[src/rtl/ext_bus_arbiter_pkg.sv]
// Shared types for the outbound Arduino bus arbiter.
// Contents: requester indices, arbiter FSM states, the picker decision
// bundle (dec_sig_t), the registered output bundle (ctrl_sig_t) and a
// round-robin successor helper.
package ext_bus_arbiter_pkg;

    localparam int NUM_BUS_REQ = 3;

    typedef enum logic [1:0] {
        REQ_PC  = 2'd0,
        REQ_MDR = 2'd1,
        REQ_MAR = 2'd2
    } req_idx_t;

    typedef enum logic [1:0] {
        ST_IDLE    = 2'd0,
        ST_SEND    = 2'd1,
        ST_RELEASE = 2'd2,
        ST_FINISH  = 2'd3
    } arb_state_t;

    // Result of one arbitration round.
    typedef struct packed {
        logic [NUM_BUS_REQ-1:0] gnt;
        req_idx_t               idx;
        logic                   any;
    } dec_sig_t;

    // Everything the arbiter drives to the outside world, held in registers.
    typedef struct packed {
        logic [7:0]             out_bus;
        logic                   out_valid;
        logic [NUM_BUS_REQ-1:0] gnt;
        logic [NUM_BUS_REQ-1:0] done;
        logic                   busy;
        logic                   timeout_err;
    } ctrl_sig_t;

    // Requester that follows i in round-robin order.
    function automatic req_idx_t next_idx(input req_idx_t i);
        case (i)
            REQ_PC:  return REQ_MDR;
            REQ_MDR: return REQ_MAR;
            default: return REQ_PC;
        endcase
    endfunction

endpackage

[src/rtl/ext_bus_arbiter_rr_pick3.sv]
// Combinational three-way round-robin picker.
// Ports:
//   req  - request vector, bit i = requester i
//   ptr  - requester with highest priority this round (3 behaves as 0)
//   gnt  - one-hot grant, zero when no request
//   idx  - index of the granted requester
//   any  - at least one request pending
module rr_pick3
    import ext_bus_arbiter_pkg::*;
(
    input  logic [NUM_BUS_REQ-1:0] req,
    input  logic [1:0]             ptr,
    output logic [NUM_BUS_REQ-1:0] gnt,
    output logic [1:0]             idx,
    output logic                   any
);

    // Scan order starting at ptr and wrapping modulo 3.
    logic [1:0] order [NUM_BUS_REQ];

    always_comb begin
        case (ptr)
            2'd1:    order = '{2'd1, 2'd2, 2'd0};
            2'd2:    order = '{2'd2, 2'd0, 2'd1};
            default: order = '{2'd0, 2'd1, 2'd2};
        endcase
    end

    // Walk the scan order backwards so the earliest requester is the last
    // one written and therefore wins.
    always_comb begin
        gnt = '0;
        idx = '0;
        any = |req;
        for (int k = NUM_BUS_REQ - 1; k >= 0; k--) begin
            if (req[order[k]]) begin
                gnt           = '0;
                gnt[order[k]] = 1'b1;
                idx           = order[k];
            end
        end
    end

endmodule

[src/rtl/ext_bus_arbiter.sv]
// Outbound Arduino bus arbiter: shares one 8-bit host bus between the PC,
// MDR and MAR word sources. A round-robin winner's 16-bit word is latched
// and sent as two bytes, each with a four-phase handshake on
// ard_receive_ready. A stuck handshake is aborted after TIMEOUT cycles.
// Ports:
//   clk, rst                    - clock, synchronous active-high reset
//   req[2:0]                    - requests (0=PC, 1=MDR, 2=MAR), level
//   pc_word/mdr_word/mar_word   - candidate words
//   ard_receive_ready           - host byte acknowledge
//   out_bus, out_valid          - byte to host and its qualifier
//   bus_pc/bus_mdr/bus_mar      - one-hot grant to the current owner
//   done[2:0]                   - one-cycle completion pulse per requester
//   busy                        - transfer in progress
//   timeout_err                 - one-cycle pulse on handshake abort
module ext_bus_arbiter
    import ext_bus_arbiter_pkg::*;
#(
    parameter int TIMEOUT   = 255,
    parameter bit MSB_FIRST = 1'b1
) (
    input  logic                   clk,
    input  logic                   rst,
    input  logic [NUM_BUS_REQ-1:0] req,
    input  logic [15:0]            pc_word,
    input  logic [15:0]            mdr_word,
    input  logic [15:0]            mar_word,
    input  logic                   ard_receive_ready,
    output logic [7:0]             out_bus,
    output logic                   out_valid,
    output logic                   bus_pc,
    output logic                   bus_mdr,
    output logic                   bus_mar,
    output logic [NUM_BUS_REQ-1:0] done,
    output logic                   busy,
    output logic                   timeout_err
);

    localparam int TW = (TIMEOUT < 2) ? 1 : $clog2(TIMEOUT + 1);

    arb_state_t    state, state_nxt;
    req_idx_t      rr_ptr, rr_ptr_nxt;
    req_idx_t      winner, winner_nxt;
    logic [15:0]   word, word_nxt;
    logic          byte_idx, byte_idx_nxt;
    logic [TW-1:0] timer, timer_nxt;
    ctrl_sig_t     outs, outs_nxt;

    logic [NUM_BUS_REQ-1:0] pick_gnt;
    logic [1:0]             pick_idx;
    logic                   pick_any;
    dec_sig_t               dec;
    logic [15:0]            sel_word;
    logic                   expired;

    function automatic logic [7:0] lead_byte(input logic [15:0] w);
        return MSB_FIRST ? w[15:8] : w[7:0];
    endfunction

    function automatic logic [7:0] trail_byte(input logic [15:0] w);
        return MSB_FIRST ? w[7:0] : w[15:8];
    endfunction

    rr_pick3 u_pick (
        .req (req),
        .ptr (rr_ptr),
        .gnt (pick_gnt),
        .idx (pick_idx),
        .any (pick_any)
    );

    assign dec = '{gnt: pick_gnt, idx: req_idx_t'(pick_idx), any: pick_any};

    always_comb begin
        case (dec.idx)
            REQ_MDR: sel_word = mdr_word;
            REQ_MAR: sel_word = mar_word;
            default: sel_word = pc_word;
        endcase
    end

    // A zero TIMEOUT never matches because the compare is gated off.
    assign expired = (TIMEOUT != 0) && (timer == TW'(TIMEOUT));

    // State and all output/datapath registers.
    always_ff @(posedge clk) begin
        if (rst) begin
            state    <= ST_IDLE;
            rr_ptr   <= REQ_PC;
            winner   <= REQ_PC;
            word     <= '0;
            byte_idx <= 1'b0;
            timer    <= '0;
            outs     <= '0;
        end else begin
            state    <= state_nxt;
            rr_ptr   <= rr_ptr_nxt;
            winner   <= winner_nxt;
            word     <= word_nxt;
            byte_idx <= byte_idx_nxt;
            timer    <= timer_nxt;
            outs     <= outs_nxt;
        end
    end

    // Next-state logic.
    always_comb begin
        state_nxt = state;
        case (state)
            ST_IDLE: begin
                if (dec.any) state_nxt = ST_SEND;
            end
            ST_SEND: begin
                if (expired)                state_nxt = ST_IDLE;
                else if (ard_receive_ready) state_nxt = ST_RELEASE;
            end
            ST_RELEASE: begin
                if (expired)                 state_nxt = ST_IDLE;
                else if (!ard_receive_ready) state_nxt = byte_idx ? ST_FINISH : ST_SEND;
            end
            default: state_nxt = ST_IDLE;
        endcase
    end

    // Next values of the registered outputs and datapath.
    always_comb begin
        outs_nxt             = outs;
        outs_nxt.done        = '0;
        outs_nxt.timeout_err = 1'b0;
        rr_ptr_nxt           = rr_ptr;
        winner_nxt           = winner;
        word_nxt             = word;
        byte_idx_nxt         = byte_idx;

        case (state)
            ST_IDLE: begin
                if (dec.any) begin
                    winner_nxt         = dec.idx;
                    word_nxt           = sel_word;
                    byte_idx_nxt       = 1'b0;
                    outs_nxt.gnt       = dec.gnt;
                    outs_nxt.out_bus   = lead_byte(sel_word);
                    outs_nxt.out_valid = 1'b1;
                    outs_nxt.busy      = 1'b1;
                end
            end
            ST_SEND, ST_RELEASE: begin
                if (expired) begin
                    // Abort: drop the bus and move priority past the stuck owner.
                    outs_nxt.timeout_err = 1'b1;
                    outs_nxt.out_valid   = 1'b0;
                    outs_nxt.out_bus     = '0;
                    outs_nxt.gnt         = '0;
                    outs_nxt.busy        = 1'b0;
                    rr_ptr_nxt           = next_idx(winner);
                end else if (state == ST_SEND) begin
                    if (ard_receive_ready) outs_nxt.out_valid = 1'b0;
                end else if (!ard_receive_ready) begin
                    if (!byte_idx) begin
                        byte_idx_nxt       = 1'b1;
                        outs_nxt.out_bus   = trail_byte(word);
                        outs_nxt.out_valid = 1'b1;
                    end else begin
                        outs_nxt.out_bus = '0;
                    end
                end
            end
            default: begin
                outs_nxt.done[winner] = 1'b1;
                outs_nxt.gnt          = '0;
                outs_nxt.busy         = 1'b0;
                rr_ptr_nxt            = next_idx(winner);
            end
        endcase

        if (state_nxt != state)
            timer_nxt = '0;
        else if (state == ST_SEND || state == ST_RELEASE)
            timer_nxt = timer + TW'(1);
        else
            timer_nxt = '0;
    end

    assign out_bus     = outs.out_bus;
    assign out_valid   = outs.out_valid;
    assign bus_pc      = outs.gnt[REQ_PC];
    assign bus_mdr     = outs.gnt[REQ_MDR];
    assign bus_mar     = outs.gnt[REQ_MAR];
    assign done        = outs.done;
    assign busy        = outs.busy;
    assign timeout_err = outs.timeout_err;

endmodule

[config.mk]
export PLATFORM = asap7
export DESIGN_NAME = ext_bus_arbiter
export DESIGN_NICKNAME = d
export VERILOG_FILES = /design/src/rtl/ext_bus_arbiter_pkg.sv /design/src/rtl/ext_bus_arbiter_rr_pick3.sv /design/src/rtl/ext_bus_arbiter.sv
export SDC_FILE = /design/constraint.sdc
export NUM_CORES = 1
export LEC_CHECK = 0
export BUFFER_PORTS_ARGS = -buffer_cell BUFx2_ASAP7_75t_R
export CORE_MARGIN = 1
export CORE_UTILIZATION = 45
export CORNER = TC
export CTS_CLUSTER_DIAMETER = 30
export CTS_CLUSTER_SIZE = 25
export DETAILED_ROUTE_END_ITERATION = 8
export GPL_ROUTABILITY_DRIVEN = 0
export HOLD_SLACK_MARGIN = 8.0
export PLACE_DENSITY = 0.82
export SYNTH_ARGS = -nofsm -noshare
export SYNTH_HDL_FRONTEND = slang
export SYNTH_SLANG_ARGS = --single-unit
[constraint.sdc]
# times in ps, capacitances in fF
create_clock -name clk -period 320 [get_ports clk]
set_input_delay 0 -clock clk [delete_from_list [all_inputs] [get_ports clk]]
set_output_delay 0 -clock clk [all_outputs]
set_load 5 [all_outputs]
[asap7_excerpts/config.mk]
# Excerpt of asap7/config.mk
# A value set with ?= is a default, which the design's own settings replace.
export DONT_USE_CELLS          = *x1p*_ASAP7* *xp*_ASAP7*
export DONT_USE_CELLS          += SDF* ICG*
export PLACE_DENSITY ?= 0.60
export MIN_ROUTING_LAYER       ?= M2
export MIN_CLK_ROUTING_LAYER   ?= M4
export MAX_ROUTING_LAYER       ?= M7
[asap7_excerpts/tech.lef]
# Excerpt of asap7/lef/asap7_tech_1x_201209.lef
LAYER M1
  TYPE ROUTING ;
  DIRECTION VERTICAL ;
  PITCH 0.036 ;
  WIDTH 0.018 ;
END M1
LAYER M2
  TYPE ROUTING ;
  DIRECTION HORIZONTAL ;
  WIDTH 0.018 ;
  PITCH 0.045 0.036 ;
END M2
LAYER M3
  TYPE ROUTING ;
  DIRECTION VERTICAL ;
  PITCH 0.036 ;
  WIDTH 0.018 ;
END M3
LAYER M4
  TYPE ROUTING ;
  DIRECTION HORIZONTAL ;
  PITCH 0.048 ;
  WIDTH 0.024 ;
END M4
LAYER M5
  TYPE ROUTING ;
  DIRECTION VERTICAL ;
  PITCH 0.048 ;
  WIDTH 0.024 ;
END M5
LAYER M6
  TYPE ROUTING ;
  DIRECTION HORIZONTAL ;
  PITCH 0.064 ;
  WIDTH 0.032 ;
END M6
LAYER M7
  TYPE ROUTING ;
  DIRECTION VERTICAL ;
  PITCH 0.064 ;
  WIDTH 0.032 ;
  TYPE ROUTING ;
  DIRECTION VERTICAL ;
END M7
# Excerpt of asap7/lef/asap7sc7p5t_28_R_1x_220121a.lef
SITE asap7sc7p5t
  CLASS CORE ;
  SIZE 0.054 BY 0.270 ;
END asap7sc7p5t
[asap7_excerpts/setRC.tcl]
# Excerpt of asap7/setRC.tcl
# Resistance in kohm and capacitance in fF, per um of wire. Final timing uses extracted values instead.
set_layer_rc -layer M2 -resistance 4.62311E-02 -capacitance 1.84542E-01
set_layer_rc -layer M3 -resistance 3.63251E-02 -capacitance 1.53955E-01
set_layer_rc -layer M4 -resistance 2.03083E-02 -capacitance 1.89434E-01
set_layer_rc -layer M5 -resistance 1.93005E-02 -capacitance 1.71593E-01
set_layer_rc -layer M6 -resistance 1.18619E-02 -capacitance 1.76146E-01
set_layer_rc -layer M7 -resistance 1.25311E-02 -capacitance 1.47030E-01
set_wire_rc -signal -resistance 3.23151E-02 -capacitance 1.73323E-01
set_wire_rc -clock -resistance 5.13971E-02 -capacitance 1.44549E-01
[asap7_excerpts/cells.lib]
/* An excerpt, not the whole library; the values are those that the flow read. It holds, for a
   selection of cell families, the type with the most instances after synthesis of the first run.
   Some cells of the worst setup path after synthesis of the first run are included. Some of that
   path's arcs have their delay table, with only the index points near the path's slews and loads.
   Units and nominal conditions, the same in each file, are given once. Everything else is left out.
   */
/* asap7/lib/NLDM/asap7sc7p5t_AO_RVT_TT_nldm_211120.lib.gz */
library (asap7sc7p5t_AO_RVT_TT_nldm_211120) {
  delay_model : table_lookup;
  capacitive_load_unit (1,ff);
  leakage_power_unit : "1pW";
  time_unit : "1ps";
  voltage_unit : "1V";
  nom_temperature : 25;
  nom_voltage : 0.7;
  operating_conditions (PVT_0P7V_25C) {
    process : 1;
    temperature : 25;
    voltage : 0.7;
  }
  lu_table_template (delay_template_7x7_x1) {
    variable_1 : input_net_transition;
    variable_2 : total_output_net_capacitance;
  }
  cell (AOI21x1_ASAP7_75t_R) {
    area : 0.11664;
    pin (Y) {
      direction : output;
      function : "(!A1 * !B) + (!A2 * !B)";
      timing () {
        related_pin : "A2";
        timing_sense : negative_unate;
        timing_type : combinational;
        cell_rise (delay_template_7x7_x1) {
          index_1 ("5, 10, 20");
          index_2 ("0.36, 0.72");
          values ( \
            "8.81627, 10.2534", \
            "10.205, 11.6247", \
            "12.4691, 14.1163" \
          );
        }
      }
    }
    pin (A1) {
      direction : input;
      capacitance : 1.11252;
    }
    pin (A2) {
      direction : input;
      capacitance : 0.963289;
    }
    pin (B) {
      direction : input;
      capacitance : 1.13437;
    }
  }
}
/* asap7/lib/NLDM/asap7sc7p5t_INVBUF_RVT_TT_nldm_220122.lib.gz */
library (asap7sc7p5t_INVBUF_RVT_TT_nldm_211120) {
  lu_table_template (delay_template_7x7_x1) {
    variable_1 : input_net_transition;
    variable_2 : total_output_net_capacitance;
  }
  cell (BUFx12f_ASAP7_75t_R) {
    area : 0.26244;
    pin (Y) {
      direction : output;
      function : "A";
      timing () {
        related_pin : "A";
        timing_sense : positive_unate;
        timing_type : combinational;
        cell_fall (delay_template_7x7_x1) {
          index_1 ("5, 10, 20, 40");
          index_2 ("5.76, 11.52");
          values ( \
            "16.2531, 18.6136", \
            "18.1214, 20.4883", \
            "21.6225, 23.9807", \
            "27.5888, 30.0249" \
          );
        }
      }
    }
    pin (A) {
      direction : input;
      capacitance : 2.34288;
    }
  }
  cell (BUFx6f_ASAP7_75t_R) {
    area : 0.1458;
    pin (Y) {
      direction : output;
      function : "A";
      timing () {
        related_pin : "A";
        timing_sense : positive_unate;
        timing_type : combinational;
        cell_fall (delay_template_7x7_x1) {
          index_1 ("10, 20");
          index_2 ("2.88, 5.76, 11.52, 23.04");
          values ( \
            "17.6858, 19.9362, 23.7036, 30.4251", \
            "21.2604, 23.4789, 27.2467, 33.9522" \
          );
        }
      }
    }
    pin (A) {
      direction : input;
      capacitance : 1.20287;
    }
  }
  cell (INVx1_ASAP7_75t_R) {
    area : 0.04374;
    leakage_power () {
      value : 51.1588;
    }
    pin (Y) {
      direction : output;
      function : "!A";
    }
    pin (A) {
      direction : input;
      capacitance : 0.619928;
    }
  }
}
/* asap7/lib/NLDM/asap7sc7p5t_OA_RVT_TT_nldm_211120.lib.gz */
library (asap7sc7p5t_OA_RVT_TT_nldm_211120) {
  lu_table_template (delay_template_7x7_x1) {
    variable_1 : input_net_transition;
    variable_2 : total_output_net_capacitance;
  }
  cell (OA211x2_ASAP7_75t_R) {
    area : 0.11664;
    leakage_power () {
      value : 158.446;
    }
    pin (Y) {
      direction : output;
      function : "(A1 * B * C) + (A2 * B * C)";
    }
    pin (A1) {
      direction : input;
      capacitance : 0.488092;
    }
    pin (A2) {
      direction : input;
      capacitance : 0.516908;
    }
    pin (B) {
      direction : input;
      capacitance : 0.393812;
    }
    pin (C) {
      direction : input;
      capacitance : 0.404454;
    }
  }
  cell (OA21x2_ASAP7_75t_R) {
    area : 0.10206;
    pin (Y) {
      direction : output;
      function : "(A1 * B) + (A2 * B)";
      timing () {
        related_pin : "A1";
        timing_sense : positive_unate;
        timing_type : combinational;
        cell_fall (delay_template_7x7_x1) {
          index_1 ("10, 20");
          index_2 ("1.44, 2.88");
          values ( \
            "25.1168, 28.5936", \
            "27.6404, 31.1131" \
          );
        }
      }
    }
    pin (A1) {
      direction : input;
      capacitance : 0.554684;
    }
    pin (A2) {
      direction : input;
      capacitance : 0.584891;
    }
    pin (B) {
      direction : input;
      capacitance : 0.572654;
    }
  }
}
/* asap7/lib/NLDM/asap7sc7p5t_SEQ_RVT_TT_nldm_220123.lib */
library (asap7sc7p5t_SEQ_RVT_TT_nldm_220123) {
  lu_table_template (delay_template_7x7) {
    variable_1 : input_net_transition;
    variable_2 : total_output_net_capacitance;
  }
  cell (DFFHQNx1_ASAP7_75t_R) {
    area : 0.2916;
    leakage_power () {
      value : 229.737;
    }
    pin (QN) {
      direction : output;
      function : "IQN";
      timing () {
        related_pin : "CLK";
        timing_sense : non_unate;
        timing_type : rising_edge;
        cell_fall (delay_template_7x7) {
          index_1 ("5, 10, 20");
          index_2 ("2.88, 5.76");
          values ( \
            "58.9449, 71.3712", \
            "60.6831, 73.1098", \
            "63.9543, 76.3841" \
          );
        }
      }
    }
    pin (CLK) {
      direction : input;
      capacitance : 0.474736;
    }
    pin (D) {
      direction : input;
      capacitance : 0.558822;
    }
    ff (IQN,IQNN) {
      clocked_on : "CLK";
      next_state : "!D";
    }
  }
}
/* asap7/lib/NLDM/asap7sc7p5t_SIMPLE_RVT_TT_nldm_211120.lib.gz */
library (asap7sc7p5t_SIMPLE_RVT_TT_nldm_211120) {
  lu_table_template (delay_template_7x7_x1) {
    variable_1 : input_net_transition;
    variable_2 : total_output_net_capacitance;
  }
  cell (NAND2x1_ASAP7_75t_R) {
    area : 0.08748;
    leakage_power () {
      value : 91.2355;
    }
    pin (Y) {
      direction : output;
      function : "(!A) + (!B)";
    }
    pin (A) {
      direction : input;
      capacitance : 0.990183;
    }
    pin (B) {
      direction : input;
      capacitance : 0.990331;
    }
  }
  cell (OR4x1_ASAP7_75t_R) {
    area : 0.10206;
    pin (Y) {
      direction : output;
      function : "(A) + (B) + (C) + (D)";
      timing () {
        related_pin : "A";
        timing_sense : positive_unate;
        timing_type : combinational;
        cell_fall (delay_template_7x7_x1) {
          index_1 ("20, 40, 80");
          index_2 ("0.72, 1.44");
          values ( \
            "34.8746, 38.9533", \
            "40.6072, 44.657", \
            "49.3428, 53.5045" \
          );
        }
      }
    }
    pin (A) {
      direction : input;
      capacitance : 0.596175;
    }
    pin (B) {
      direction : input;
      capacitance : 0.551855;
    }
    pin (C) {
      direction : input;
      capacitance : 0.547777;
    }
    pin (D) {
      direction : input;
      capacitance : 0.567232;
    }
  }
}
== Word-level counts from Yosys, hierarchy flattened ==
Cells that the tools add are included.
Storage, ports and cells
  register bits after elaboration: 40
  input bits: 54
Operators by class
  $add $sub $neg: 1
  order comparisons: 8
  equal/unequal tests: 19
  muxes and demuxes: 51
  bitwise gates (word level): 3
  reduce and logical (&&, ||, !) cells: 19
Operators by type and width (count)
  case mux 16 bit (2 select lines): 1
  2-to-1 mux 2 bit: 11
  2-to-1 mux 9 bit: 2
  case mux 9 bit (2 select lines): 1
  2-to-1 mux 8 bit: 2
  2-to-1 mux 1 bit: 15
  < comparator 2 x 3 -> 1 bit, second input constant: 4
  2-to-1 mux 12 bit: 1
  2-to-1 mux 3 bit: 4
  inequality test 4 bit, second input constant: 3
  case mux 6 bit (2 select lines): 1
  inequality test 2 bit, second input constant: 5
  AND reduction 5 bit: 2
  adder 8 x 1 -> 8 bit, second input constant: 1
  demux 1 bit (select 2 bit): 4
  equality test 2 x 1 -> 1 bit, second input constant: 4
  equality test 8 bit, second input constant: 1
  >= comparator 2 x 1 -> 1 bit, second input constant: 4
  case mux 2 bit (2 select lines): 2
  binary-select mux 1 bit (select 2 bit): 3
  equality test 2 bit, second input constant: 3
  inequality test 3 bit, second input constant: 2
  case mux 2 bit (3 select lines): 1
  case mux 3 bit (2 select lines): 1
  other kinds (12): 23

== Depth between registers and ports, before layout ==
Gate-level depths: netlist of the first run.
  depth after elaboration: 11
  mapped depth: 8
  gate-level depth less buffers: 5

== Modules after synthesis ==
Synthesis of the first run repeated with hierarchy kept, for this count alone.
Unflattened totals
  cells, all modules: 323
  area, all modules: 37.223 um^2
By module, submodules not included
  ext_bus_arbiter: instances 1, cells an instance 308, area an instance 35.736 um^2, seq. area each 11.664 um^2
  rr_pick3: instances 1, cells an instance 15, area an instance 1.487 um^2, seq. area each 0.000 um^2

== Least setup slack after synthesis of the first run ==
Ideal clock, no wire load.
  kind: register to register
  from: reg timer[0]
  to: reg outs (netlist bit out_bus[6])
  setup time: 19.7 ps
  data arrival time: 267.1 ps
  setup slack: 33.1 ps
  stages on the path, launching flop included: 9
  path buffers: 3
  period minus slack after synthesis: 286.9 ps
  cell sequence: DFFHQNx1 OR4x1 BUFx6f OA21x2 AO32x1 BUFx6f BUFx12f AOI21x1 OA31x2
Between the ends
  word-level cells in the longest chain between the ends: 3
Ends and longest elaborated chain
  from (decl): line ext_bus_arbiter.sv:45  | logic [TW-1:0] timer, timer_nxt;
  from (signal assigned): line ext_bus_arbiter.sv:100  | timer <= timer_nxt;
  equality test 8 bit *: line ext_bus_arbiter.sv:82  | assign expired = (TIMEOUT != 0) && (timer == TW'(TIMEOUT));
  inequality test 3 bit (no source line) or 2-to-1 mux 9 bit (tied branches)
  AND reduction 4 bit (no source line) or case mux 9 bit (2 select lines) (tied branches)
  to (signal assigned): line ext_bus_arbiter.sv:101  | outs <= outs_nxt;
  to (decl): line ext_bus_arbiter.sv:46  | ctrl_sig_t outs, outs_nxt;
Mark *: on every way between the ends. The rest lies on a longest branch, timed or not.
A chain may end at the register's enable or synchronous reset.

== Worst setup path in the final report of the first run ==
  from: reg rr_ptr[1]
  to: reg word[0]
Between the ends
  word-level cells in the longest chain between the ends: 9
Ends and longest elaborated chain
  from (decl): line ext_bus_arbiter.sv:41  | req_idx_t rr_ptr, rr_ptr_nxt;
  from (signal assigned): line ext_bus_arbiter.sv:96  | rr_ptr <= rr_ptr_nxt;
  equality test 2 bit or equality test 2 x 1 -> 1 bit (tied branches): line ext_bus_arbiter_rr_pick3.sv:22  | case (ptr)
  case mux 6 bit (2 select lines) *: line ext_bus_arbiter_rr_pick3.sv:22
  binary-select mux 1 bit (select 2 bit): line ext_bus_arbiter_rr_pick3.sv:36  | if (req[order[k]]) begin
  2-to-1 mux 1 bit (not written as such): line ext_bus_arbiter_rr_pick3.sv:36
  2-to-1 mux 2 bit (2 in a row): line ext_bus_arbiter_rr_pick3.sv:36
  2-to-1 mux 2 bit *: line ext_bus_arbiter_rr_pick3.sv:36
  equality test 2 bit or equality test 2 x 1 -> 1 bit (tied branches): line ext_bus_arbiter.sv:74  | case (dec.idx)
  case mux 16 bit (2 select lines) *: line ext_bus_arbiter.sv:74
  to (signal assigned): line ext_bus_arbiter.sv:98  | word <= word_nxt;
  to (decl): line ext_bus_arbiter.sv:43  | logic [15:0] word, word_nxt;
Mark *: on every way between the ends. The rest lies on a longest branch, timed or not. The select of a mux whose other input is x is not followed.

== The excerpt's cells in the synthesized netlist of the first run ==
Cells by type
  DFFHQNx1: count 40, total area 11.664 um^2
  INVx1: count 39, total area 1.706 um^2
  OA211x2: count 26, total area 3.033 um^2
  OA21x2: count 24, total area 2.449 um^2
  NAND2x1: count 16, total area 1.400 um^2
  AOI21x1: count 15, total area 1.750 um^2
  BUFx6f: count 3, total area 0.437 um^2
  OR4x1: count 2, total area 0.204 um^2
  BUFx12f: count 1, total area 0.262 um^2
  types not in the excerpt (27): count 95, total area 11.664 um^2
  total: count 261, total area 34.569 um^2

== Slew, load and delay along the worst setup path after synthesis of the first run ==
Ideal clock, no wire load.
Launch
  kind: register to register
  clock arrival at the launching flip-flop: 0.0 ps
Arcs
  DFFHQNx1: timing arc CLK -> QN, edge in and out rise -> fall, slew at the input 0.0 ps, output load 3.67 fF, cell delay 60.6 ps, output arrival 60.6 ps
  OR4x1: timing arc A -> Y, edge in and out fall -> fall, slew at the input 40.0 ps, output load 1.20 fF, cell delay 43.3 ps, output arrival 103.9 ps
  BUFx6f: timing arc A -> Y, edge in and out fall -> fall, slew at the input 17.8 ps, output load 5.71 fF, cell delay 22.6 ps, output arrival 126.6 ps
  OA21x2: timing arc A1 -> Y, edge in and out fall -> fall, slew at the input 11.3 ps, output load 1.44 fF, cell delay 25.5 ps, output arrival 152.0 ps
  AO32x1: timing arc B1 -> Y, edge in and out fall -> fall, slew at the input 11.4 ps, output load 1.20 fF, cell delay 32.3 ps, output arrival 184.3 ps
  BUFx6f: timing arc A -> Y, edge in and out fall -> fall, slew at the input 15.1 ps, output load 8.12 fF, cell delay 23.3 ps, output arrival 207.6 ps
  BUFx12f: timing arc A -> Y, edge in and out fall -> fall, slew at the input 14.0 ps, output load 8.98 fF, cell delay 20.8 ps, output arrival 228.5 ps
  AOI21x1: timing arc A2 -> Y, edge in and out fall -> rise, slew at the input 10.6 ps, output load 0.50 fF, cell delay 10.9 ps, output arrival 239.4 ps
  OA31x2: timing arc B1 -> Y, edge in and out rise -> rise, slew at the input 14.0 ps, output load 0.56 fF, cell delay 27.8 ps, output arrival 267.1 ps
At the end point
  data arrival time: 267.1 ps
  required time: 300.3 ps
  setup slack: 33.1 ps

==> flow_metrics.py, run 1 <==
metrics = {
    "timing": {
        "hold_violations": 0,
        "max-slew-margin-rel_pct": 64.0,
        "setup_viol": 0,
        "finClkSkew_ps": 4.91,
        "fin_crit_ps": 307,
        "period_share_pct": 96.0,
        "worst_hold_slack_ps": 13.9,
        "worst_pin_slew_ps": 115,
        "finalWorstSetupSlack_ps": 12.9,
        "slew_violations": 0,
        "max_freq_mhz": 3260,
        "grt_setup_unrepaired": "false",
        "setup_tns_ps": 0,
    },
    "place": {
        "dp_slack_ps": 26.5,
        "portBuffers": 70,
        "placedCellCount": 385,
        "dp.final_hpwl_um": 586,
    },
    "critical_path": {
        "r2r_start": "rr_ptr[1]",
        "required_ps": 374,
        "crit_path_start_kind": "flip-flop",
        "critPathKind": "reg2reg",
        "cp_cell_sequence": "INVx1 > AO22x1 > OA21x2 > AO222x2 > BUFx2 > BUFx2 > OA21x2",
        "cp_slowest_stage_delay_ps": 71,
        "cp_top_family": "compound AO/OA/AOI/OAI gates",
        "r2r_slack_ps": 13,
        "worst-path-buf-inv": 3,
        "arrival_ps": 361,
        "slowest_stage": "DFFHQNx1",
        "path_max_fanout": 9,
        "crit_start": "rr_ptr[1]",
        "end_kind": "flip-flop",
        "rr_endpoint": "word[0]",
        "reg2reg_depth": 7,
    },
    "synthesis": {
        "synth_top_area_share_pct": 33.7,
        "synthCells": 261,
        "ys_types": 36,
        "ys_ff_latch": 40,
        "synth_seq_area_share_pct": 33.7,
        "yosys-top-cells-area": "DFFHQNx1, OA211x2, OA21x2, OA31x2, AOI21x1",
        "postSynthAreaPerCell_sq_um": 0.132,
        "syn_area_sq_um": 34.6,
        "yosys.area.top_type": "DFFHQNx1",
        "syn_nets": 315,
        "yosysWarnings": 1,
    },
    "detailed_routing": {
        "drtPass1Iterations": 4,
        "ant_nets": 0,
        "drc": 0,
        "viasPerCell": 6.74,
        "drt-total-wl_um": 794,
        "post_drt_wl_per_cell_um": 1.81,
        "via_count": 2958,
        "drt_iter0_markers": 96,
    },
    "final_layout": {
        "diodes": 0,
        "syn2layout_area_growth_pct": 28.8,
        "final_nets": 428,
        "final_cells": 439,
        "multiInputGateArea_sq_um": 19.4,
        "final_util_pct": 59.3,
        "drive_gt1_share_pct": 58.7,
        "n_fill_cell": 380,
        "final-seq-area_sq_um": 11.7,
    },
    "clocking": {
        "cts.reportedPaths.clkPinSlew_ps": 37,
        "cts_setup_buffers": 0,
        "cts_tree": "done",
        "htreeDepth": 2,
        "cts_hold_buf": 44,
        "clockBufferDepth": 2,
        "cts_buffers": 5,
        "post_cts_resized": 0,
        "clock_latency_ps": 54,
        "cts.sinks": 40,
        "cts_root_buf": "BUFx2",
    },
    "pwr": {
        "peakVddDrop_uv": 2210,
        "power_leakage_nw": 37.9,
        "p_per_area_nw_per_um2": 9180,
    },
    "global_routing": {
        "grt_start_max_net_pins": 17,
        "grt_first_pass_wirelength_mm": 1.25,
        "grt-ovfl-total": 0,
        "grtUsageTotal_pct": 8.46,
        "grt_pass1_vias": 2856,
    },
    "hold_path": {
        "min_to": "bus_pc",
        "hold_path_startpoint": "req[1]",
        "hold-path-cell-count": 5,
        "hold_path_class": "in2reg",
    },
    "floorplanning": {
        "start_util_pct": 46.0,
        "core_area_sq_um": 75.1,
        "die_area_sq_um": 116,
        "pin_count": 71,
        "chipHeight_um": 10.8,
        "die_x_um": 10.8,
        "floorplan.rows": 32,
    },
    "run_status": {
        "status": "completed",
    },
    "job": {
        "max_cap_viol_count": 0,
    },
}
## worst min-delay path: stages
cell,delay (ps)
BUFx2,19
OA211x2,27
OR4x1,16
OA21x2,17
NOR2x1,8
## through the flow
stage	instance area (sq um)	power, W
2_1_floorplan	34.6	0.000294
3_3_place_gp	40.5	0.000318
3_5_place_dp	40.5	0.000320
4_1_cts	44.4	0.000407
5_1_grt	44.5	0.000420
6_report	44.5	0.000409
## registers in the layout, indices dropped and copies added (netlist names), 2 cells and up
register	flops
timer	8
state	2
out_bus	8
done	3
rr_ptr	2
winner	2
word	8
## kinds of logic (layout without fill, tap and decap cells)
logic type,Yosys count,after routing,share of synthesized area (%)
compound gates,103,103,37.4
buf+inv,57,171,10.2
simple gates,56,56,16.4
flops,40,40,33.7
xor+xnor,4,4,1.86
fa+ha+maj,1,1,0.380
## Yosys cell counts
master,instances
DFFHQNx1,40
AND3x2,5
AO21x1,4
AOI21x1,15
XNOR2x2,1
BUFx12f,1
AND5x2,1
AO22x1,1
MAJx2,1
BUFx6f,3
AND2x2,4
AND5x1,1
INVx1,39
NAND2x1,16
NAND3x2,1
OAI22x1,1
XOR2x2,3
BUFx5,1
NAND3x1,1
BUFx3,4
AO222x2,8
OR3x1,6
NOR2x1,4
OR5x1,2
AOI211x1,1
AND3x1,6
OR2x2,5
OAI21x1,5
BUFx2,9
OA31x2,8
OR4x2,1
OA21x2,24
AO32x1,10
OR4x1,2
NOR3x1,1
OA211x2,26
## layout by cell type, fill, tap and decap left out, drive strengths merged
cell,Yosys,final
OR2,5,5
AO32,10,10
AO21,4,4
AND2,4,4
OR5,2,2
OA211,26,26
OR3,6,6
NAND2,16,16
OAI21,5,5
AO22,1,1
NOR2,4,4
MAJ,1,1
AND5,2,2
AOI211,1,1
AND3,11,11
OA21,24,24
NOR3,1,1
OR4,3,3
DFFHQN,40,40
AO222,8,8
OAI22,1,1
INV,39,40
OA31,8,8
AOI21,15,15
XNOR2,1,1
BUF,18,131
XOR2,3,3
NAND3,2,2
## cell type report
class                           instances  share of cell area, %
Multi-Input combinational cell        164                   43.5
Sequential cell                        40                   26.2
Timing Repair Buffer                  124                   20.7
Tap cell                               64                   4.19
Inverter                               39                   3.83
Clock buffer                            7                   1.44
Clock inverter                          1                  0.164
## worst max path at each step
stage | end | cells after the start
6_report | word[0] | 7
5_1_grt | word[0] | 7
4_1_cts | word[1] | 7
3_5_place_dp | timer[3] | 5
3_3_place_gp | timer[3] | 5
2_1_floorplan | out_bus[6] | 8
## power by group
| part | total [W] | leakage (nW) | internal [W] | switching [W] |
|---|---|---|---|---|
| Combinational | 0.000147 | 28.1 | 0.0000718 | 0.0000756 |
| Sequential | 0.000179 | 8.94 | 0.000168 | 0.0000102 |
| Clock | 0.0000828 | 0.793 | 0.0000333 | 0.0000495 |
## routing by layer
| metal | vias to the layer above | track usage [%] | wire length, um |
|---|---|---|---|
| M7 | - | 0 | 0 |
| M6 | 0 | 0 | 0 |
| M5 | 0 | 2.01 | 34 |
| M4 | 52 | 3.16 | 82 |
| M3 | 206 | 18.1 | 399 |
| M2 | 1527 | 17.7 | 277 |
| M1 | 1173 | - | - |
Note: power is estimated with default switching activity, not from simulation.
==> inputs of run 2 (changes only) <==
--- a/config.mk
+++ b/config.mk
@@ -5,6 +5,7 @@
 export SDC_FILE = /design/constraint.sdc
 export NUM_CORES = 1
 export LEC_CHECK = 0
+export ABC_AREA = 1
 export BUFFER_PORTS_ARGS = -buffer_cell BUFx2_ASAP7_75t_R
 export CORE_MARGIN = 1
 export CORE_UTILIZATION = 45
@@ -14,7 +15,9 @@
 export DETAILED_ROUTE_END_ITERATION = 8
 export GPL_ROUTABILITY_DRIVEN = 0
 export HOLD_SLACK_MARGIN = 8.0
-export PLACE_DENSITY = 0.82
+export PLACE_DENSITY = 0.81
 export SYNTH_ARGS = -nofsm -noshare
 export SYNTH_HDL_FRONTEND = slang
+export SYNTH_HIERARCHICAL = 1
+export SYNTH_MINIMUM_KEEP_SIZE = 0
 export SYNTH_SLANG_ARGS = --single-unit
==> run 2 against run 1 <==
Compared with the run above:
- die area grew 3.4%
- non-clock buffer count grew 41
- combinational power grew 46%
- sequential cell count is the same
- fmax shrank 2.1%
- routed wire length grew 3.0%
- critical path type unchanged
- critical endpoint is now word[3]
- highest routed layer unchanged
==> flow_metrics.py, run 2 <==
metrics = {
    "floorplanning": {
        "die_area_sq_um": 120,
        "floorplan.rows": 32,
        "start_util_pct": 46.8,
        "core_area_sq_um": 77.0,
        "die_x_um": 10.9,
        "chipHeight_um": 10.9,
        "pin_count": 71,
    },
    "timing": {
        "finClkSkew_ps": 6.84,
        "setup_viol": 0,
        "max-slew-margin-rel_pct": 70.4,
        "max_freq_mhz": 3190,
        "fin_crit_ps": 314,
        "setup_tns_ps": 0,
        "worst_pin_slew_ps": 94.6,
        "slew_violations": 0,
        "finalWorstSetupSlack_ps": 6.31,
        "hold_violations": 0,
        "period_share_pct": 98.0,
    },
    "critical_path": {
        "reg2reg_depth": 11,
        "cp_cell_sequence": "INVx2 > INVx4 > NAND2x2 > NOR2x2 > OAI21x1 > AND2x4 > BUFx12f > AO221x1 > BUFx2 > OA21x2 > BUFx2",
        "worst-path-buf-inv": 5,
        "critPathKind": "reg2reg",
        "required_ps": 364,
        "r2r_start": "rr_ptr[0]",
        "cp.depth": 11,
        "crit_start": "rr_ptr[0]",
        "crit_path_start_kind": "flip-flop",
        "slowest_stage": "DFFHQNx1",
        "end_kind": "flip-flop",
        "cpMostUsedCell": "BUFx2",
        "cp_slowest_stage_delay_ps": 66,
        "cp_top_family": "buffers and inverters",
        "path_max_fanout": 16,
        "arrival_ps": 358,
    },
    "global_routing": {
        "grtUsageTotal_pct": 8.48,
        "grt_pass1_vias": 3096,
        "grt_start_max_net_pins": 21,
        "grt-ovfl-total": 0,
        "grt_first_pass_wirelength_mm": 1.35,
    },
    "place": {
        "dp.final_hpwl_um": 544,
        "dp_slack_ps": 12.3,
        "portBuffers": 70,
        "placedCellCount": 420,
    },
    "hold_path": {
        "hold_path_class": "in2reg",
        "hold-path-cell-count": 7,
        "hold_path_startpoint": "mdr_word[13]",
    },
    "final_layout": {
        "final_cells": 516,
        "syn2layout_area_growth_pct": 39.1,
        "diodes": 0,
        "final_common_cell": "BUFx2",
        "final_cell_mix": "BUFx2, NOR2x1, DFFHQNx1",
        "final_nets": 505,
        "final_util_pct": 65.1,
        "drive_gt1_share_pct": 50.0,
    },
    "synthesis": {
        "synth_seq_area_share_pct": 32.4,
        "yosysMostFrequentCell": "NOR2x1",
        "syn_area_sq_um": 36.0,
        "yosys.area.top_type": "DFFHQNx1",
        "synth_common_cells": "NOR2x1, DFFHQNx1, INVx1",
        "synthCells": 291,
        "ys_ff_latch": 40,
        "postSynthAreaPerCell_sq_um": 0.124,
        "synthFlopType": "DFFHQNx1",
        "async_reset_ff_share_pct": 0,
        "synth_top_area_share_pct": 32.4,
        "ys_types": 31,
        "yosysWarnings": 33,
        "yosys-top-cells-area": "DFFHQNx1, NOR2x1, OAI21x1, NAND2x1, AOI22x1",
        "syn_nets": 345,
    },
    "job": {
        "max_cap_viol_count": 0,
    },
    "detailed_routing": {
        "drt_iter0_markers": 59,
        "via_count": 3132,
        "route.m4.wl_um": 66,
        "dr_wl_m3_um": 414,
        "ant_nets": 0,
        "drc": 0,
        "maxUsedRoutingLayer": "M5",
        "post_drt_wl_per_cell_um": 1.59,
        "wl_m2_um": 298,
        "drt-total-wl_um": 818,
        "viasPerCell": 6.07,
        "drtPass1Iterations": 2,
    },
    "pwr": {
        "peakVddDrop_uv": 3120,
        "power_leakage_nw": 41.1,
        "p_per_area_nw_per_um2": 9530,
    },
    "clocking": {
        "cts_root_buf": "BUFx2",
        "htreeDepth": 2,
        "clock_latency_ps": 55,
        "cts_tree": "done",
        "cts.sinks": 40,
        "cts_buffers": 5,
        "clockBufferDepth": 2,
        "cts.reportedPaths.clkPinSlew_ps": 41,
    },
    "run_status": {
        "status": "completed",
    },
}
==> run 2: changes by cell type after synthesis, sizes merged, moves of 6 or more <==
cell | before | now
AND2 | 4 | 10
AND3 | 11 | 5
AO21 | 4 | 19
AO22 | 1 | 7
AO222 | 8 | 0
AO32 | 10 | 0
AOI22 | 0 | 12
NAND2 | 16 | 29
NOR2 | 4 | 47
OA21 | 24 | 10
OA211 | 26 | 7
OA31 | 8 | 0
OAI21 | 5 | 20
==> run 2: layout make-up <==
cell class	instances	area, sq um
Clock inverter	1	0.0729
Multi-Input combinational cell	200	21.5
Sequential cell	40	11.7
Tap cell	64	1.87
Inverter	39	1.95
Fill cell	356	26.9
Clock buffer	7	0.642
Timing Repair Buffer	165	12.4
==> run 2: worst paths after layout <==
kind	endpoint	slack, ps
hold reg to reg	done[0]	58
setup / recovery	word[3]	6
setup reg to reg	word[3]	6
hold / removal	out_bus[5]	11
==> run 2: logic make-up (layout without fill, tap and decap cells) <==
group	Yosys count	count (layout)	synth area share [%]
AND/OR/NAND/NOR	100	101	26.7
AO/OA/AOI/OAI	92	92	29.7
buffers and inverters	52	212	8.13
flip-flops	40	40	32.4
XOR/XNOR	7	7	3.16
==> run 2: power by group <==
group / switching [W] / leakage, nW / internal (W)
Combinational: 0.000118 / 31.3 / 0.0000954
Clock: 0.0000489 / 0.793 / 0.0000333
Sequential: 0.00000913 / 8.96 / 0.000172
==> run 2: tightest hold or removal path, cell delays in order <==
cell     delay [ps]
BUFx2            15
BUFx2            18
AOI22x1          10
AOI21x1           9
AO21x1           18
NOR2x1            9
NOR2x1            9
==> run 2: through the flow <==
| stage | area (sq um) | total power (W) | hold WS, ps |
|---|---|---|---|
| CTS | 49.6 | 0.000473 | 8.35 |
| floorplan | 36.2 | 0.000341 | 23.9 |
| global placement | 42.8 | 0.000372 | 36.4 |
| detailed placement | 42.8 | 0.000374 | 36.8 |
| finish | 50.1 | 0.000478 | 11.1 |
| global route | 50.1 | 0.000494 | 9.75 |
==> run 2: repair_timing <==
action                                  in CTS  in global routing
endpoints found under the setup margin       0                 12
hold buffers                                84                  2
setup buffers                                0                  1
hold endpoints to repair                    27                  2
gates resized for setup                      0                  3
==> run 2: metal layers <==
layer  GRT usage (%)  vias up
M1                 -     1273
M2              17.4     1626
M3              17.9      190
M4              2.53       43
M5              3.21        0
M6                 0        0
M7                 0        -
==> inputs of run 3 (changes only) <==
--- a/config.mk
+++ b/config.mk
@@ -18,6 +18,4 @@
 export PLACE_DENSITY = 0.81
 export SYNTH_ARGS = -nofsm -noshare
 export SYNTH_HDL_FRONTEND = slang
-export SYNTH_HIERARCHICAL = 1
-export SYNTH_MINIMUM_KEEP_SIZE = 0
 export SYNTH_SLANG_ARGS = --single-unit
==> run 3 against run 2 <==
Compared with the run above:
- combinational power increased by 8%
- sequential power about the same
- hold slack got worse by 0.58 ps
==> flow_metrics.py, run 3 <==
metrics = {
    "clocking": {
        "htreeDepth": 2,
        "cts_root_buf": "BUFx2",
        "clockBufferDepth": 2,
        "cts.reportedPaths.clkPinSlew_ps": 35,
        "clock_latency_ps": 53,
        "cts_buffers": 5,
        "cts_tree": "done",
        "cts.sinks": 40,
    },
    "detailed_routing": {
        "via_count": 3336,
        "wl_m2_um": 297,
        "ant_nets": 0,
        "drt_iter0_markers": 51,
        "viasPerCell": 6.12,
        "route.m4.wl_um": 69,
        "drtPass1Iterations": 3,
        "dr_wl_m3_um": 459,
        "drt-total-wl_um": 877,
        "maxUsedRoutingLayer": "M5",
        "post_drt_wl_per_cell_um": 1.61,
        "drc": 0,
    },
    "critical_path": {
        "arrival_ps": 363,
        "end_kind": "flip-flop",
        "path_max_fanout": 12,
        "critPathKind": "reg2reg",
        "required_ps": 370,
        "crit_path_start_kind": "flip-flop",
    },
    "final_layout": {
        "final-seq-area_sq_um": 11.7,
        "multiInputGateArea_sq_um": 24.5,
        "diodes": 0,
        "final_nets": 530,
        "drive_gt1_share_pct": 48.6,
        "final_common_cell": "BUFx2",
        "syn2layout_area_growth_pct": 36.7,
        "final_cell_mix": "BUFx2, INVx1, DFFHQNx1",
        "final_cells": 545,
        "final_cell_area_sq_um": 53.9,
        "n_fill_cell": 412,
    },
    "hold_path": {
        "hold_path_class": "in2reg",
    },
    "pwr": {
        "power_leakage_nw": 42.9,
        "p_per_area_nw_per_um2": 9030,
        "peakVddDrop_uv": 3030,
    },
    "timing": {
        "hold_violations": 0,
        "grt_setup_unrepaired": "true",
        "slew_violations": 0,
        "setup_tns_ps": 0,
        "finClkSkew_ps": 4.26,
        "worst_pin_slew_ps": 142,
        "finalWorstSetupSlack_ps": 6.38,
        "fin_crit_ps": 314,
        "max-slew-margin-rel_pct": 55.5,
        "max_freq_mhz": 3190,
        "setup_viol": 0,
        "period_share_pct": 98.0,
    },
    "job": {
        "max_cap_viol_count": 0,
    },
    "synthesis": {
        "synth_seq_area_share_pct": 29.6,
        "yosysWarnings": 1,
        "syn_nets": 362,
        "ys_ff_latch": 40,
        "synthFlopType": "DFFHQNx1",
        "synthCells": 308,
        "yosys.area.top_type": "DFFHQNx1",
        "syn_area_sq_um": 39.4,
        "yosysMostFrequentCell": "INVx1",
        "yosys-top-cells-area": "DFFHQNx1, AOI21x1, NAND2x1, NOR2x2, NOR2x1",
        "ys_types": 35,
        "async_reset_ff_share_pct": 0,
        "postSynthAreaPerCell_sq_um": 0.128,
        "synth_common_cells": "INVx1, DFFHQNx1, NAND2x1",
        "synth_top_area_share_pct": 29.6,
    },
    "global_routing": {
        "grt_start_max_net_pins": 19,
        "grt_pass1_vias": 3399,
        "grt_first_pass_wirelength_mm": 1.48,
        "grtUsageTotal_pct": 8.95,
        "grt-ovfl-total": 0,
    },
    "place": {
        "placedCellCount": 443,
        "dp_slack_ps": 13.1,
        "portBuffers": 70,
        "place_area_sq_um": 46.2,
        "dp.final_hpwl_um": 583,
    },
    "floorplanning": {
        "die_x_um": 11.4,
        "pin_count": 71,
        "die_area_sq_um": 129,
        "floorplan.rows": 34,
        "chipHeight_um": 11.4,
        "start_util_pct": 46.2,
        "core_area_sq_um": 85.3,
    },
    "run_status": {
        "status": "completed",
    },
}
==> run 3: cell types whose count changed in the layout (fill, tap and decap cells not counted), sizes merged, moves of 9 or more <==
cell,change
AND3,+10
NAND3,+11
INV,+9
NAND2,+11
AOI21,+17
AO21,-15
==> run 3: worst max-delay path: stages (launching register included) <==
cell      delay [ps]
DFFHQNx1          72
AND2x2            35
INVx1             18
NOR2x2            23
BUFx3             35
NAND2x1           49
OAI22x1           27
AOI21x1           16
BUFx2             21
AOI21x1            9
==> run 3: kinds of logic (layout without fill, tap and decap cells) <==
logic type,Yosys count,count (layout),synth area share (%)
flip-flops,40,40,29.6
XOR/XNOR,5,5,2.07
AND/OR/NAND/NOR,121,121,33.7
AO/OA/AOI/OAI,83,83,26.3
buffers and inverters,59,228,8.25
==> run 3: final timing paths <==
check / start / slack (ps) / end / cells after the start
max: state[0] / 6 / word[4] / 9
min: mar_word[4] / 10 / word[4] / 6
max reg2reg: state[0] / 6 / word[4] / 9
min reg2reg: out_valid / 64 / out_valid / 3
==> run 3: power by group <==
part            total, W  internal (W)  switching, W  leakage (nW)
clock          0.0000740     0.0000277     0.0000463         0.614
sequential      0.000181      0.000171     0.0000102          8.94
combinational   0.000231     0.0000977      0.000133          33.3
==> run 3: layer usage <==
layer,up-vias,global-route usage (%)
M7,-,0
M6,0,0
M5,0,3.54
M4,49,2.43
M3,169,19.7
M2,1775,17.6
M1,1343,-
==> run 3: through the flow <==
stage	total power [W]	hold slack (ps)	utilization, %
2_1_floorplan	0.000348	12.7	-
3_3_place_gp	0.000379	37.8	54.2
3_5_place_dp	0.000381	37.5	54.2
4_1_cts	0.000479	8.12	62.8
5_1_grt	0.000501	8.39	63.2
6_report	0.000486	10.5	63.2
==> run 3: timing repair <==
item	CTS	global route
hold endpoints to repair	25	0
gates resized for setup	0	1
endpoints found under the setup margin	0	14
setup buffers	0	3
hold buffers	91	0
==> run 3: area by class of cell <==
cell class              instances  share of cell area [%]
multi-input cells             209                    45.5
repair buffers                171                    23.6
flip-flops and latches         40                    21.7
inverters                      49                    4.44
well taps                      68                    3.68
clock buffers                   8                    1.16
